<file path="config.mk">
export PLATFORM = ihp-sg13g2
export DESIGN_NAME = spmv_row_issuer
export DESIGN_NICKNAME = d
export VERILOG_FILES = /design/src/rtl/spmv_pkg.sv /design/src/rtl/axis_reg_slice.sv /design/src/rtl/spmv_row_issuer.sv
export SDC_FILE = /design/constraint.sdc
export NUM_CORES = 1
export LEC_CHECK = 0
export BUFFER_PORTS_ARGS = -buffer_cell sg13g2_buf_4
export CORE_MARGIN = 24
export CORE_UTILIZATION = 35
export DETAILED_ROUTE_END_ITERATION = 6
export HOLD_SLACK_MARGIN = 0.08
export SLEW_MARGIN = 20
export SYNTH_ARGS = -nofsm -noshare
export SYNTH_HDL_FRONTEND = slang
export SYNTH_HIERARCHICAL = 1
export SYNTH_SLANG_ARGS = --single-unit
export TNS_END_PERCENT = 1
</file>
<file path="constraint.sdc">
create_clock -name clk -period 3.4 [get_ports clk]
set_input_delay 0.17 -clock clk [delete_from_list [all_inputs] [get_ports clk]]
set_output_delay 0.17 -clock clk [all_outputs]
set_load 0.1 [all_outputs]
</file>
<file path="src/rtl/spmv_pkg.sv">
// Shared types and constants for the SpMV row issuer front end.
package spmv_pkg;

    localparam int DATA_W_DEF = 64;
    localparam int IDX_W_DEF  = 32;
    localparam int ROW_W_DEF  = 32;

    localparam logic [63:0] DBL_ZERO = 64'h0;

    typedef enum logic [2:0] {
        IDLE  = 3'd0,
        BASE  = 3'd1,
        NEXT  = 3'd2,
        PAIRS = 3'd3,
        FIN   = 3'd4
    } state_e;

endpackage

</file>
<file path="src/rtl/axis_reg_slice.sv">
// One-entry valid/ready holding register; the owner decides when to load it.
module axis_reg_slice #(
    parameter int W = 64
) (
    input  logic         clk,
    input  logic         rst,
    input  logic         load_i,
    input  logic [W-1:0] data_i,
    input  logic         ready_i,
    output logic         valid_o,
    output logic [W-1:0] data_o,
    output logic         free_o
);

    logic         valid_q;
    logic [W-1:0] data_q;

    // A slot may be refilled in the same cycle its current beat drains.
    assign free_o  = !valid_q || ready_i;
    assign valid_o = valid_q;
    assign data_o  = data_q;

    // Holding register: load wins over drain, data held while valid.
    always_ff @(posedge clk or posedge rst) begin
        if (rst) begin
            valid_q <= 1'b0;
            data_q  <= '0;
        end else if (load_i) begin
            valid_q <= 1'b1;
            data_q  <= data_i;
        end else if (ready_i) begin
            valid_q <= 1'b0;
        end
    end

endmodule

</file>
<file path="src/rtl/spmv_row_issuer.sv">
// CSR row-pointer to TIMES converter that forwards VAL/VEC as lockstep A/B pairs.
// Define SPMV_EMPTY_ROW_PAD_EN to turn empty rows into one 0.0 x 0.0 pad pair.
module spmv_row_issuer
    import spmv_pkg::*;
#(
    parameter int DATA_W = DATA_W_DEF,
    parameter int IDX_W  = IDX_W_DEF,
    parameter int ROW_W  = ROW_W_DEF
) (
    input  logic              clk,
    input  logic              rst,
    input  logic              start,
    input  logic [ROW_W-1:0]  num_rows,
    output logic              busy,
    output logic              done,
    output logic              err_ptr,
    input  logic [IDX_W-1:0]  S_AXIS_ROWPTR_tdata,
    input  logic              S_AXIS_ROWPTR_tvalid,
    output logic              S_AXIS_ROWPTR_tready,
    input  logic [DATA_W-1:0] S_AXIS_VAL_tdata,
    input  logic              S_AXIS_VAL_tvalid,
    output logic              S_AXIS_VAL_tready,
    input  logic [DATA_W-1:0] S_AXIS_VEC_tdata,
    input  logic              S_AXIS_VEC_tvalid,
    output logic              S_AXIS_VEC_tready,
    output logic [DATA_W-1:0] M_AXIS_A_tdata,
    output logic              M_AXIS_A_tvalid,
    input  logic              M_AXIS_A_tready,
    output logic [DATA_W-1:0] M_AXIS_B_tdata,
    output logic              M_AXIS_B_tvalid,
    input  logic              M_AXIS_B_tready,
    output logic [IDX_W-1:0]  M_AXIS_TIMES_tdata,
    output logic              M_AXIS_TIMES_tvalid,
    input  logic              M_AXIS_TIMES_tready
);

    state_e             state_q, state_d;
    logic [ROW_W-1:0]   rows_left_q, rows_left_d;
    logic [IDX_W-1:0]   prev_q, prev_d;
    logic [IDX_W-1:0]   pairs_left_q, pairs_left_d;
    logic               pad_q, pad_d;
    logic               err_q, err_d;
    logic               busy_q, busy_d;
    logic               done_q, done_d;

    logic               a_free_s, b_free_s, times_free_s;
    logic               times_load_s, pair_load_s;
    logic [IDX_W-1:0]   times_din_s, len_s, row_cnt_s;
    logic               ptr_bad_s, src_ok_s;
    logic               rowptr_ready_s, src_ready_s;
    logic [DATA_W-1:0]  a_din_s, b_din_s;

    // A non-monotonic pointer yields an empty row rather than a huge wrapped count.
    assign ptr_bad_s = S_AXIS_ROWPTR_tdata < prev_q;
    assign len_s     = ptr_bad_s ? '0 : (S_AXIS_ROWPTR_tdata - prev_q);
`ifdef SPMV_EMPTY_ROW_PAD_EN
    assign row_cnt_s = (len_s == '0) ? IDX_W'(1) : len_s;
`else
    assign row_cnt_s = len_s;
`endif
    assign src_ok_s  = pad_q || (S_AXIS_VAL_tvalid && S_AXIS_VEC_tvalid);
    assign a_din_s   = pad_q ? DATA_W'(DBL_ZERO) : S_AXIS_VAL_tdata;
    assign b_din_s   = pad_q ? DATA_W'(DBL_ZERO) : S_AXIS_VEC_tdata;

    // Next-state and handshake decode for the row/pair sequencer.
    always_comb begin
        state_d        = state_q;
        rows_left_d    = rows_left_q;
        prev_d         = prev_q;
        pairs_left_d   = pairs_left_q;
        pad_d          = pad_q;
        err_d          = err_q;
        busy_d         = busy_q;
        done_d         = 1'b0;
        rowptr_ready_s = 1'b0;
        src_ready_s    = 1'b0;
        times_load_s   = 1'b0;
        times_din_s    = '0;
        pair_load_s    = 1'b0;
        case (state_q)
            IDLE: begin
                if (start) begin
                    rows_left_d = num_rows;
                    err_d       = 1'b0;
                    busy_d      = 1'b1;
                    state_d     = (num_rows == '0) ? FIN : BASE;
                end else begin
                    state_d = IDLE;
                end
            end
            BASE: begin
                rowptr_ready_s = 1'b1;
                if (S_AXIS_ROWPTR_tvalid) begin
                    prev_d  = S_AXIS_ROWPTR_tdata;
                    state_d = NEXT;
                end else begin
                    state_d = BASE;
                end
            end
            NEXT: begin
                rowptr_ready_s = times_free_s;
                if (times_free_s && S_AXIS_ROWPTR_tvalid) begin
                    prev_d       = S_AXIS_ROWPTR_tdata;
                    err_d        = err_q || ptr_bad_s;
                    times_load_s = 1'b1;
                    times_din_s  = row_cnt_s;
                    pairs_left_d = row_cnt_s;
                    pad_d        = (len_s == '0);
                    rows_left_d  = rows_left_q - ROW_W'(1);
                    if (row_cnt_s != '0) begin
                        state_d = PAIRS;
                    end else begin
                        state_d = (rows_left_q == ROW_W'(1)) ? FIN : NEXT;
                    end
                end else begin
                    state_d = NEXT;
                end
            end
            PAIRS: begin
                // VAL and VEC only ever move together; pad pairs move neither.
                if (a_free_s && b_free_s && src_ok_s) begin
                    pair_load_s  = 1'b1;
                    src_ready_s  = !pad_q;
                    pad_d        = 1'b0;
                    pairs_left_d = pairs_left_q - IDX_W'(1);
                    if (pairs_left_q == IDX_W'(1)) begin
                        state_d = (rows_left_q == '0) ? FIN : NEXT;
                    end else begin
                        state_d = PAIRS;
                    end
                end else begin
                    state_d = PAIRS;
                end
            end
            FIN: begin
                if (!M_AXIS_A_tvalid && !M_AXIS_B_tvalid && !M_AXIS_TIMES_tvalid) begin
                    done_d  = 1'b1;
                    busy_d  = 1'b0;
                    state_d = IDLE;
                end else begin
                    state_d = FIN;
                end
            end
            default: begin
                state_d = IDLE;
            end
        endcase
    end

    // Sequencer state and status registers.
    always_ff @(posedge clk or posedge rst) begin
        if (rst) begin
            state_q      <= IDLE;
            rows_left_q  <= '0;
            prev_q       <= '0;
            pairs_left_q <= '0;
            pad_q        <= 1'b0;
            err_q        <= 1'b0;
            busy_q       <= 1'b0;
            done_q       <= 1'b0;
        end else begin
            state_q      <= state_d;
            rows_left_q  <= rows_left_d;
            prev_q       <= prev_d;
            pairs_left_q <= pairs_left_d;
            pad_q        <= pad_d;
            err_q        <= err_d;
            busy_q       <= busy_d;
            done_q       <= done_d;
        end
    end

    assign busy                 = busy_q;
    assign done                 = done_q;
    assign err_ptr              = err_q;
    assign S_AXIS_ROWPTR_tready = rowptr_ready_s;
    assign S_AXIS_VAL_tready    = src_ready_s;
    assign S_AXIS_VEC_tready    = src_ready_s;

    axis_reg_slice #(.W(DATA_W)) u_a_slice (
        .clk     (clk),
        .rst     (rst),
        .load_i  (pair_load_s),
        .data_i  (a_din_s),
        .ready_i (M_AXIS_A_tready),
        .valid_o (M_AXIS_A_tvalid),
        .data_o  (M_AXIS_A_tdata),
        .free_o  (a_free_s)
    );

    axis_reg_slice #(.W(DATA_W)) u_b_slice (
        .clk     (clk),
        .rst     (rst),
        .load_i  (pair_load_s),
        .data_i  (b_din_s),
        .ready_i (M_AXIS_B_tready),
        .valid_o (M_AXIS_B_tvalid),
        .data_o  (M_AXIS_B_tdata),
        .free_o  (b_free_s)
    );

    axis_reg_slice #(.W(IDX_W)) u_times_slice (
        .clk     (clk),
        .rst     (rst),
        .load_i  (times_load_s),
        .data_i  (times_din_s),
        .ready_i (M_AXIS_TIMES_tready),
        .valid_o (M_AXIS_TIMES_tvalid),
        .data_o  (M_AXIS_TIMES_tdata),
        .free_o  (times_free_s)
    );

endmodule

</file>
==> metrics.md, run 1 <==
| Metric | Value |
|---|---|
| Number of fillers in the final layout | 4534 |
| Switching pwr | 7502 uW |
| Antenna diodes | 0 |
| Clock Skew | 6.726 ps |
| Area delta synth->final | 27.40% |
| # clock sinks | 266 |
| Largest net degree at the start of global routing | 9 |
| Share of layout cells above drive strength 1 | 0.2108 |
| Net Count, Synth | 1837 |
| Dpl ws | 698.0 ps |
| Clock share of power | 0.170 |
| Kind of critical path | in2reg |
| Final GP Congestion | 0.5697 |
| Total number of vias | 13524 |
| P_int | 11200 uW |
| Hold Fails Final Rpt | 0 |
| Metal4 wire length | 1495 um |
| Vias in the first global route | 13894 |
| Commonest non-fill, non-tap cell in the layout | buf_4 |
| Antenna-violating nets left | 0 |
| Register area | 13030 um2 |
| Top cells by area, synth | dfrbpq_1 (47%), mux2_1 (11%), o21ai_1 (5.7%) |
| Tapcells | 0 |
| Top FF cell, synth | dfrbpq_1 |
| Slew HR | 0.7695 |
| Remaining DRCs | 0 |
| Worst vdd ir | 9.825 mV |
| Finished Layout Cells | 2116 |
| Top cell type's share of synthesized area | 0.4694 |
| First-pass GRT wire length | 104300 um |
| Yosys synthesis warning count | 6 |
| Min Tclk post-route | 2834 ps |
| Most frequent cells in the layout | buf_4 (369), dfrbpq_1 (266), o21ai_1 (174), mux2_1 (173), nor2b_1 (170) |
| Routed vias/inst | 6.391 |
| CTS Buf Count | 43 |
| Chip Height | 329.6 um |
| Yosys cell types | 38 |
| Metal3 WL | 34900 um |
| Final Max Slew Viols | 0 |
| Total global routing overflow | 0 |
| Yosys reg bits | 266 |
| Sw frac | 0.4011 |
| Post-Synthesis Cells | 1636 |
| Mapped Area | 27760 um2 |
| WL/cell | 34.16 um |
| First-pass DRT Iterations | 5 |
| Multi-input gate area | 12860 um2 |
| Leakage power | 2.919 uW |
| Fin crit share | 0.8334 |
| Worst Setup Start Kind | primary input |
| RSZ-0062 raised after global routing | false |
| Reg power frac | 0.369 |
| Reg clk slew, reported paths | 30 ps |
| H-tree Lvls | 3 |
| I/O Buffers | 369 |
| Number of max-fanout violations in the final report | 0 |
| DRT iter0 DRCs | 703 |
| Core Util, Final | 0.4557 |
| Max Freq | 352.9 MHz |
| Hpwl dp | 59640 um |
| Initial antenna violation count | 0 |
| Clk buf depth | 3 |
| Crit end category | register |
| Post-Route WL | 72280 um |
| Mapped Avg Cell Area | 16.97 um2 |
| Worst path required time | 3550 ps |
| Total track usage | 0.08376 |
| Power density cells | 528.8 nW/um2 |
| Worst Max-Slew Pin Slew | 577.9 ps |
| Nets | 2312 |
| Sequential area share after synthesis | 0.4694 |
| Die Span X | 329.6 um |
| Type of the most critical hold path | in2reg |
| Worst setup margin | 566.3 ps |
| Core area | 77620 um2 |
| Worst-Skew Late Latency | 270 ps |
| Comb pwr share | 0.461 |
| Outcome | finished clean |
| Num rows | 73 |
| Setup Fix Bufs, Post-CTS | 0 |
| Post-synth top area cell | dfrbpq_1 |
| Sum Neg Setup Slack | 0 ps |
| Total power draw | 18700 uW |
| I/O pins | 370 |
| Die area | 108700 um2 |
| Crit path max fanout | 8 |
| Root Buffer | buf_16 |
| Cell total after placement | 2038 |
| Initial Util | 0.3577 |
| Final setup viols | 0 |
| Max cap viols | 0 |
| WL Metal2 | 35860 um |
| CTS tree | done |
| WP data arrival | 2990 ps |
[routing by layer]
layer	share of wire	up-vias	GRT usage
Metal5	0.00030	-	0
Metal4	0.021	6	0.0002750
Metal3	0.48	288	0.1465
Metal2	0.50	6447	0.1923
Metal1	-	6783	-
[layout make-up]
class,count,area share
repair buffers,538,0.1933
clock buffers,50,0.06413
flip-flops and latches,266,0.3685
multi-input cells,1193,0.3635
inverters,69,0.01062
[repair_timing]
action / in CTS / in global routing
endpoints found under the hold margin: 27 / 1
endpoints found under the setup margin: 0 / 0
resized for setup: 0 / 0
hold buffers: 27 / 1
[cells by family (layout without fill, tap and decap cells)]
family / Yosys count / after routing / synth area share
AOI/OAI and AO/OA: 327 / 327 / 0.1154
muxes: 186 / 186 / 0.1224
and+or+nand+nor: 639 / 639 / 0.2038
xor gates and xnor gates: 41 / 41 / 0.02144
DFF: 266 / 266 / 0.4694
buffers and inverters: 177 / 657 / 0.06752
[cells in the mapped netlist (14+ instances only)]
cell	n
a21oi_1	83
nor4_1	26
nand2b_1	47
mux2_1	173
a221oi_1	21
buf_1	73
nand4_1	17
dfrbpq_1	266
nor2b_1	170
inv_1	69
nor3_1	39
nor2_1	125
and2_1	32
a22oi_1	33
xnor2_1	20
o21ai_1	174
or2_1	14
xor2_1	21
nand3_1	30
buf_16	16
nand2_1	102
[flip-flops by register name (all words and copies together) (netlist names)]
name,count
u_a_slice/data_o,64
err_ptr,1
u_times_slice/valid_o,1
pairs_left_q,32
rows_left_q,32
done,1
pad_q,1
state_q,3
u_b_slice/data_o,64
u_a_slice/valid_o,1
busy,1
u_b_slice/valid_o,1
u_times_slice/data_o,32
prev_q,32
[worst max-delay path: stages]
cell	delay, ps
dlygate4sd3_1	370
buf_4	90
xor2_1	150
nor4_2	250
and2_1	170
nand4_1	300
and4_1	200
o21ai_1	180
or2_1	160
nand2_2	70
a21oi_2	160
nand2_1	160
buf_1	200
buf_1	170
nor2_1	80
mux2_2	110
[through the flow]
stage               hold WS, ps  area [um2]
finish                    107.9       35370
global route              81.34       35370
CTS                       80.39       35350
detailed placement        278.0       32640
global placement          271.1       32640
floorplan                 262.5       27760
[power groups by stage]
| stage | logic (uW) | clock network, uW | registers (uW) |
|---|---|---|---|
| floorplan | 3700 | 0 | 9580 |
| global placement | 8520 | 0 | 6890 |
| detailed placement | 8580 | 0 | 6930 |
| CTS | 8640 | 3200 | 6910 |
| global route | 9150 | 3320 | 7030 |
| finish | 8630 | 3170 | 6900 |
[final timing paths]
path                                                    from                             endpoint  slack, ps  cells after the start
worst min-delay path                 S_AXIS_ROWPTR_tdata[30]               prev_q[30]$_DFFE_PP0P_        110                      2
worst max-delay path                 S_AXIS_ROWPTR_tdata[14]  u_times_slice/data_o[8]$_DFFE_PP0P_        570                     16
min in group asynchronous                                rst      u_a_slice/data_o[8]$_DFFE_PP0P_        260                      2
worst max register to register        prev_q[14]$_DFFE_PP0P_  u_times_slice/data_o[8]$_DFFE_PP0P_        700                     14
max in group asynchronous                                rst     u_a_slice/data_o[28]$_DFFE_PP0P_       2220                      6
worst min register to register  pairs_left_q[10]$_DFFE_PP0P_         pairs_left_q[10]$_DFFE_PP0P_        280                      2
(Power assumes the default switching activity.)
==> inputs of run 2 (changes only) <==
clock period = 2.8 ns   (was 3.4 ns; I/O delays follow)
==> metrics.md, run 2 (synthesis gave the netlist of run 1 again) <==
| Metric | Value |
|---|---|
| Outcome | finished clean |
| Power density cells | 632.5 nW/um2 (+20%) |
| Largest net degree at the start of global routing | 9 (unchanged) |
| Grt Metal2 use | 0.1928 (+0.0004321) |
| Nets | 2355 (+1.9%) |
| Type of the most critical hold path | in2reg |
| Worst-Skew Late Latency | 270 ps (about the same) |
| Core area | 77620 um2 (unchanged) |
| Max Freq | 368.5 MHz |
| Leakage power | 2.900 uW (-0.68%) |
| Initial Util | 0.3577 (unchanged) |
| Comb pwr share | 0.463 (+0.002) |
| Switching pwr | 9100 uW (+21%) |
| Routed vias/inst | 6.275 (-1.8%) |
| Final Max Slew Viols | 0 (unchanged) |
| WL/cell | 33.59 um (-1.7%) |
| DRT iter0 DRCs | 553 (-21%) |
| CTS tree | done |
| Global route hottest layer | Metal2 |
| Hold Fails Final Rpt | 0 (unchanged) |
| First-pass DRT Iterations | 5 (unchanged) |
| Sum Neg Setup Slack | 0 ps (unchanged) |
| Remaining DRCs | 0 (unchanged) |
| Worst vdd ir | 7.444 mV (-24%) |
| Clock Skew | 7.454 ps (+0.7282 ps) |
| Worst path required time | 2940 ps (-610 ps) |
| Root Buffer | buf_16 |
| CTS Buf Count | 43 (unchanged) |
| Vias in the first global route | 14189 (+2.1%) |
| Crit path max fanout | 6 (-2) |
| Share of layout cells above drive strength 1 | 0.2080 (-0.002808) |
| Die area | 108700 um2 (unchanged) |
| Hpwl dp | 59390 um (-0.42%) |
| Total number of vias | 13547 (+0.17%) |
| Num rows | 73 (unchanged) |
| Worst Max-Slew Pin Slew | 513.1 ps (-64.82 ps) |
| Slew HR | 0.7954 (+0.02585) |
| Final setup viols | 0 (unchanged) |
| Number of fillers in the final layout | 4462 (-1.6%) |
| Core Util, Final | 0.4635 (+0.007831) |
| Antenna-violating nets left | 0 (unchanged) |
| RSZ-0062 raised after global routing | true |
| Dpl ws | 195.9 ps (-502.0 ps) |
| Cell total after placement | 2044 (+0.29%) |
| Min Tclk post-route | 2714 ps |
| First-pass GRT wire length | 105300 um (+0.96%) |
| Worst setup margin | 85.98 ps (-480.3 ps) |
| I/O Buffers | 369 (unchanged) |
| Most frequent cells in the layout | buf_4 (369), dfrbpq_1 (266), o21ai_1 (174), mux2_1 (173), nor2b_1 (170) |
| Crit end category | register |
| Commonest non-fill, non-tap cell in the layout | buf_4 |
| Max cap viols | 0 (unchanged) |
| Worst Setup Start Kind | primary input |
| Post-Route WL | 72530 um (+0.34%) |
| Sw frac | 0.4000 (-0.001142) |
| Antenna diodes | 0 (unchanged) |
| # clock sinks | 266 (unchanged) |
| Tapcells | 0 (unchanged) |
| Clock share of power | 0.169 (about the same) |
| I/O pins | 370 (unchanged) |
| H-tree Lvls | 3 (unchanged) |
| P_int | 13650 uW (+22%) |
| Clk buf depth | 3 (unchanged) |
| Total global routing overflow | 0 (unchanged) |
| Reg clk slew, reported paths | 20 ps (about the same) |
| Number of max-fanout violations in the final report | 0 (unchanged) |
| WP data arrival | 2850 ps (-140 ps) |
| Initial antenna violation count | 0 (unchanged) |
| Metal3 Resource Use GR | 0.1484 (+0.001841) |
| Reg power frac | 0.368 (about the same) |
| Final GP Congestion | 0.5714 (+0.30%) |
| Finished Layout Cells | 2159 (+2.0%) |
| Routing usage on Metal4 | 0.0005106 (+0.0002357) |
| Die Span X | 329.6 um (unchanged) |
| Area delta synth->final | 29.59% |
| Chip Height | 329.6 um (unchanged) |
| Kind of critical path | in2reg |
| Fin crit share | 0.9693 |
| Total track usage | 0.08443 (+0.0006631) |
==> run 2: changes by cell type in the layout (fill, tap and decap cells not counted) <==
cell | previous run | this run
dlygate4sd3_1 | 28 | 60
buf_2 | 0 | 2
a21o_1 | 13 | 12
buf_1 | 141 | 150
a21o_2 | 0 | 1
==> run 2: metrics by stage <==
stage / cell area [um2] / hold WS (ps) / power, uW
floorplan: 27760 / 242.2 / 16140
finish: 35970 / 122.3 / 22750
CTS: 35940 / 80.81 / 22780
global placement: 32690 / 270.5 / 18710
global route: 35970 / 83.39 / 23740
detailed placement: 32690 / 287.2 / 18830
==> run 2: area by class of cell <==
class | instances | area [um2] | share of cell area
sequential | 266 | 13030 | 0.3622
multi-input combinational | 1193 | 12860 | 0.3574
timing repair buffer | 581 | 7443 | 0.2069
clock buffer | 50 | 2268 | 0.06305
inverter | 69 | 375.6 | 0.01044
==> run 2: critical path, stage by stage <==
cell           delay (ps)
dlygate4sd3_1         350
buf_4                  90
xor2_1                200
or2_1                 170
nor4_2                 60
a221oi_1              380
a21oi_2               210
nand2b_1              120
a221oi_1              260
nand3_1               160
nor4_2                210
nand4_1               240
a21o_1                170
o21ai_1                80
==> run 2: power groups by stage <==
| stage | sequential, uW | clock, uW | combinational [uW] |
|---|---|---|---|
| floorplan | 11600 | 0 | 4500 |
| global placement | 8360 | 0 | 10300 |
| detailed placement | 8410 | 0 | 10400 |
| CTS | 8390 | 3880 | 10500 |
| global route | 8540 | 4030 | 11200 |
| finish | 8370 | 3850 | 10500 |
==> run 2: final timing paths <==
kind,from,depth (start not counted),slack [ps],end
max,S_AXIS_ROWPTR_tdata[11],14,90,state_q[2]$_DFF_PP0_
min,S_AXIS_ROWPTR_tdata[26],3,120,prev_q[26]$_DFFE_PP0P_
max reg2reg,prev_q[11]$_DFFE_PP0P_,12,170,state_q[2]$_DFF_PP0_
min reg2reg,pairs_left_q[13]$_DFFE_PP0P_,2,290,pairs_left_q[13]$_DFFE_PP0P_
max in group asynchronous,rst,5,1750,prev_q[3]$_DFFE_PP0P_
min in group asynchronous,rst,2,210,u_b_slice/data_o[41]$_DFFE_PP0P_
==> run 2: routing by layer <==
layer / wire length (um) / up-vias
Metal1: - / 6898
Metal2: 36230 / 6389
Metal3: 34930 / 256
Metal4: 1330 / 4
Metal5: 34 / -
==> run 2: timing repair <==
item,in CTS,in global routing
setup endpoints to repair,0,29
gates resized for setup,0,1
endpoints found under the hold margin,60,0
setup buffers,0,5
hold buffers,60,0
==> inputs of run 3 (changes only) <==
SYNTH_HIERARCHICAL = not set   (was 1)
==> metrics.md, run 3 <==
| Metric | Value |
|---|---|
| Die area | 109300 um2 (+0.60%) |
| Number of max-fanout violations in the final report | 0 (unchanged) |
| Top cell type's share of synthesized area | 0.4662 (-0.003255) |
| Fin crit share | 0.9434 (-0.02594) |
| Hold Fails Final Rpt | 0 (unchanged) |
| Hpwl dp | 60920 um (+2.6%) |
| Reg power frac | 0.364 (-0.004) |
| Initial antenna violation count | 0 (unchanged) |
| CTS tree | done |
| Share of layout cells above drive strength 1 | 0.1779 (-0.03008) |
| Area delta synth->final | 36.85% |
| Post-Synthesis Cells | 1894 (+16%) |
| Die Span X | 330.6 um (+0.30%) |
| Metal3 WL | 36650 um (+4.9%) |
| Worst-Skew Late Latency | 270 ps (about the same) |
| Remaining DRCs | 0 (unchanged) |
| Tapcells | 0 (unchanged) |
| Sequential area share after synthesis | 0.4662 (-0.003255) |
| WP data arrival | 2790 ps (-60 ps) |
| Power density cells | 597.5 nW/um2 (-5.5%) |
| Largest net degree at the start of global routing | 9 (unchanged) |
| Clock share of power | 0.168 (about the same) |
| Metal4 wire length | 3108 um (+130%) |
| Total number of vias | 15720 (+16%) |
| Final setup viols | 0 (unchanged) |
| # clock sinks | 266 (unchanged) |
| Sw frac | 0.4128 (+0.01280) |
| P_int | 13420 uW (-1.7%) |
| Chip Height | 330.6 um (+0.30%) |
| H-tree Lvls | 3 (unchanged) |
| Antenna diodes | 0 (unchanged) |
| Total global routing overflow | 0 (unchanged) |
| Switching pwr | 9435 uW (+3.7%) |
| First-pass GRT wire length | 115700 um (+9.9%) |
| Hold Path Origin | num_rows[20] |
| R2R Path Start | prev_q[0]$_DFFE_PP0P_ |
| Post-synth top area cell | dfrbpq_1 |
| Min Tclk post-route | 2641 ps (-72.64 ps) |
| Hold WS | 122.5 ps (+0.1050 ps) |
| Leakage power | 2.882 uW (-0.61%) |
| Clock Skew | 9.326 ps (+1.872 ps) |
| Final GP Congestion | 0.5994 (+4.9%) |
| Yosys synthesis warning count | 1 (-5) |
| CTS Buf Count | 43 (unchanged) |
| Number of fillers in the final layout | 4446 (-0.36%) |
| Multi-input gate area | 12740 um2 (-0.88%) |
| Finished Layout Cells | 2496 (+16%) |
| Worst vdd ir | 15.36 mV (+110%) |
| Slew HR | 0.8152 (+0.01986) |
| Yosys cell types | 37 (-2.6%) |
| Root Buffer | buf_16 |
| I/O Buffers | 369 (unchanged) |
| Total track usage | 0.09086 (+0.006432) |
| Synth cell count leaders | o21ai_1 (315), dfrbpq_1 (266), nand2_1 (254) |
| Crit end category | register |
| Register area | 13030 um2 (unchanged) |
| Most frequent cells in the layout | buf_4 (370), o21ai_1 (315), dfrbpq_1 (266), nand2_1 (254), buf_1 (196) |
| WL/cell | 31.65 um (-5.8%) |
| Worst Max-Slew Pin Slew | 463.3 ps (-49.80 ps) |
| DRT iter0 DRCs | 906 (+64%) |
| WL Metal2 | 39230 um (+8.3%) |
| Top FF cell, synth | dfrbpq_1 |
| Routed vias/inst | 6.298 (+0.37%) |
| Clk buf depth | 3 (unchanged) |
| Crit path from | S_AXIS_ROWPTR_tdata[0] |
| CP Cell Sequence | dlygate4sd3_1 > buf_4 > nand2b_1 > a221oi_1 > buf_2 > or3_2 > a221oi_1 > buf_2 > o21ai_1 > buf_1 > a21oi_1 > o21ai_1 > nand4_1 > nor4_2 > and4_1 > a21oi_1 > a21o_1 |
| Net Count, Synth | 2095 (+14%) |
| Worst path required time | 2950 ps (about the same) |
| Top cells by area, synth | dfrbpq_1 (47%), o21ai_1 (10%), nand2_1 (6.6%) |
| Crit path largest cell delay | 360 ps (-20 ps) |
| Nets | 2692 (+14%) |
| Type of the most critical hold path | in2reg |
| I/O pins | 370 (unchanged) |
| Mapped Avg Cell Area | 14.76 um2 (-13%) |
| Worst Setup Start Kind | primary input |
| Commonest non-fill, non-tap cell in the layout | buf_4 |
| Comb pwr share | 0.468 (+0.005) |
| Vias in the first global route | 15802 (+11%) |
| Antenna-violating nets left | 0 (unchanged) |
| Crit path max fanout | 6 (unchanged) |
| Initial Util | 0.3541 (-0.003574) |
| CP max stage cell | dlygate4sd3_1 |
| Num rows | 74 (+1.4%) |
| Most frequent cell after synthesis | o21ai_1 |
| Max Freq | 378.6 MHz (+2.7%) |
| Reg clk slew, reported paths | 30 ps (about the same) |
| Max cap viols | 0 (unchanged) |
| Core area | 78950 um2 (+1.7%) |
| Outcome | finished clean |
| Critical path buffer and inverter count | 5 (+3) |
| CP delay by family, top | compound AO/OA/AOI/OAI gates |
| Final Max Slew Viols | 0 (unchanged) |
| Cell total after placement | 2261 (+11%) |
| Yosys reg bits | 266 (unchanged) |
| Post-Route WL | 79010 um (+8.9%) |
| Kind of critical path | in2reg |
| Mapped Area | 27950 um2 (+0.70%) |
| First-pass DRT Iterations | 5 (unchanged) |
[run 3: per-layer routing]
layer,vias to the layer above,track usage,part of all wire
Metal1,7817,-,-
Metal5,-,0,0.00023
Metal2,7443,0.2168,0.50
Metal3,458,0.1487,0.46
Metal4,2,0.005017,0.039
[run 3: cell type report]
cell class                 instances  area share
timing repair buffer             754      0.2555
multi-input combinational       1346      0.3331
clock buffer                      50     0.05928
sequential                       266      0.3406
inverter                          80     0.01143
[run 3: tightest hold or removal path, stage by stage]
cell     delay, ps
buf_4           60
a22oi_1         80
o21ai_1         70
[run 3: stage by stage]
stage	worst slack [ps]	cell area, um2	total power (uW)	util	setup TNS [ps]
3_3_place_gp	215.8	33010	18510	0.4181	0
2_1_floorplan	180.0	27960	15790	-	0
6_report	158.6	38260	22860	0.4846	0
4_1_cts	98.89	38150	22710	0.4832	0
3_5_place_dp	164.2	33010	18660	0.4181	0
5_1_grt	-4.587	38260	23840	0.4846	-4.587
[run 3: kinds of logic after synthesis]
group / Yosys count / synth area share
and+or+nand+nor: 778 / 0.2419
AOI/OAI and AO/OA: 495 / 0.1713
buffers and inverters: 282 / 0.07899
DFF: 266 / 0.4662
xor gates and xnor gates: 44 / 0.02285
muxes: 29 / 0.01882
[run 3: timing repair]
action                                  CTS  global route
endpoints found under the setup margin    0            27
endpoints found under the hold margin   176             0
setup buffers                             0             9
hold buffers                            176             0
resized for setup                         0             4
[run 3: worst paths after layout]
path | end | slack [ps] | depth (start not counted)
min reg2reg | u_b_slice.data_o[39]$_DFFE_PP0P_ | 280 | 2
max reg2reg | state_q[0]$_DFF_PP0_ | 280 | 15
min in group asynchronous | u_times_slice.data_o[12]$_DFFE_PP0P_ | 320 | 3
max | state_q[0]$_DFF_PP0_ | 160 | 17
max in group asynchronous | u_a_slice.data_o[42]$_DFFE_PP0P_ | 1710 | 6
min | rows_left_q[20]$_DFFE_PP0P_ | 120 | 3
[run 3: power groups by stage]
stage / Combinational, uW / Sequential [uW] / Clock (uW)
global route: 11400 / 8440 / 4030
detailed placement: 10300 / 8330 / 0
finish: 10700 / 8320 / 3850
CTS: 10600 / 8290 / 3870
global placement: 10200 / 8260 / 0
floorplan: 4330 / 11500 / 0
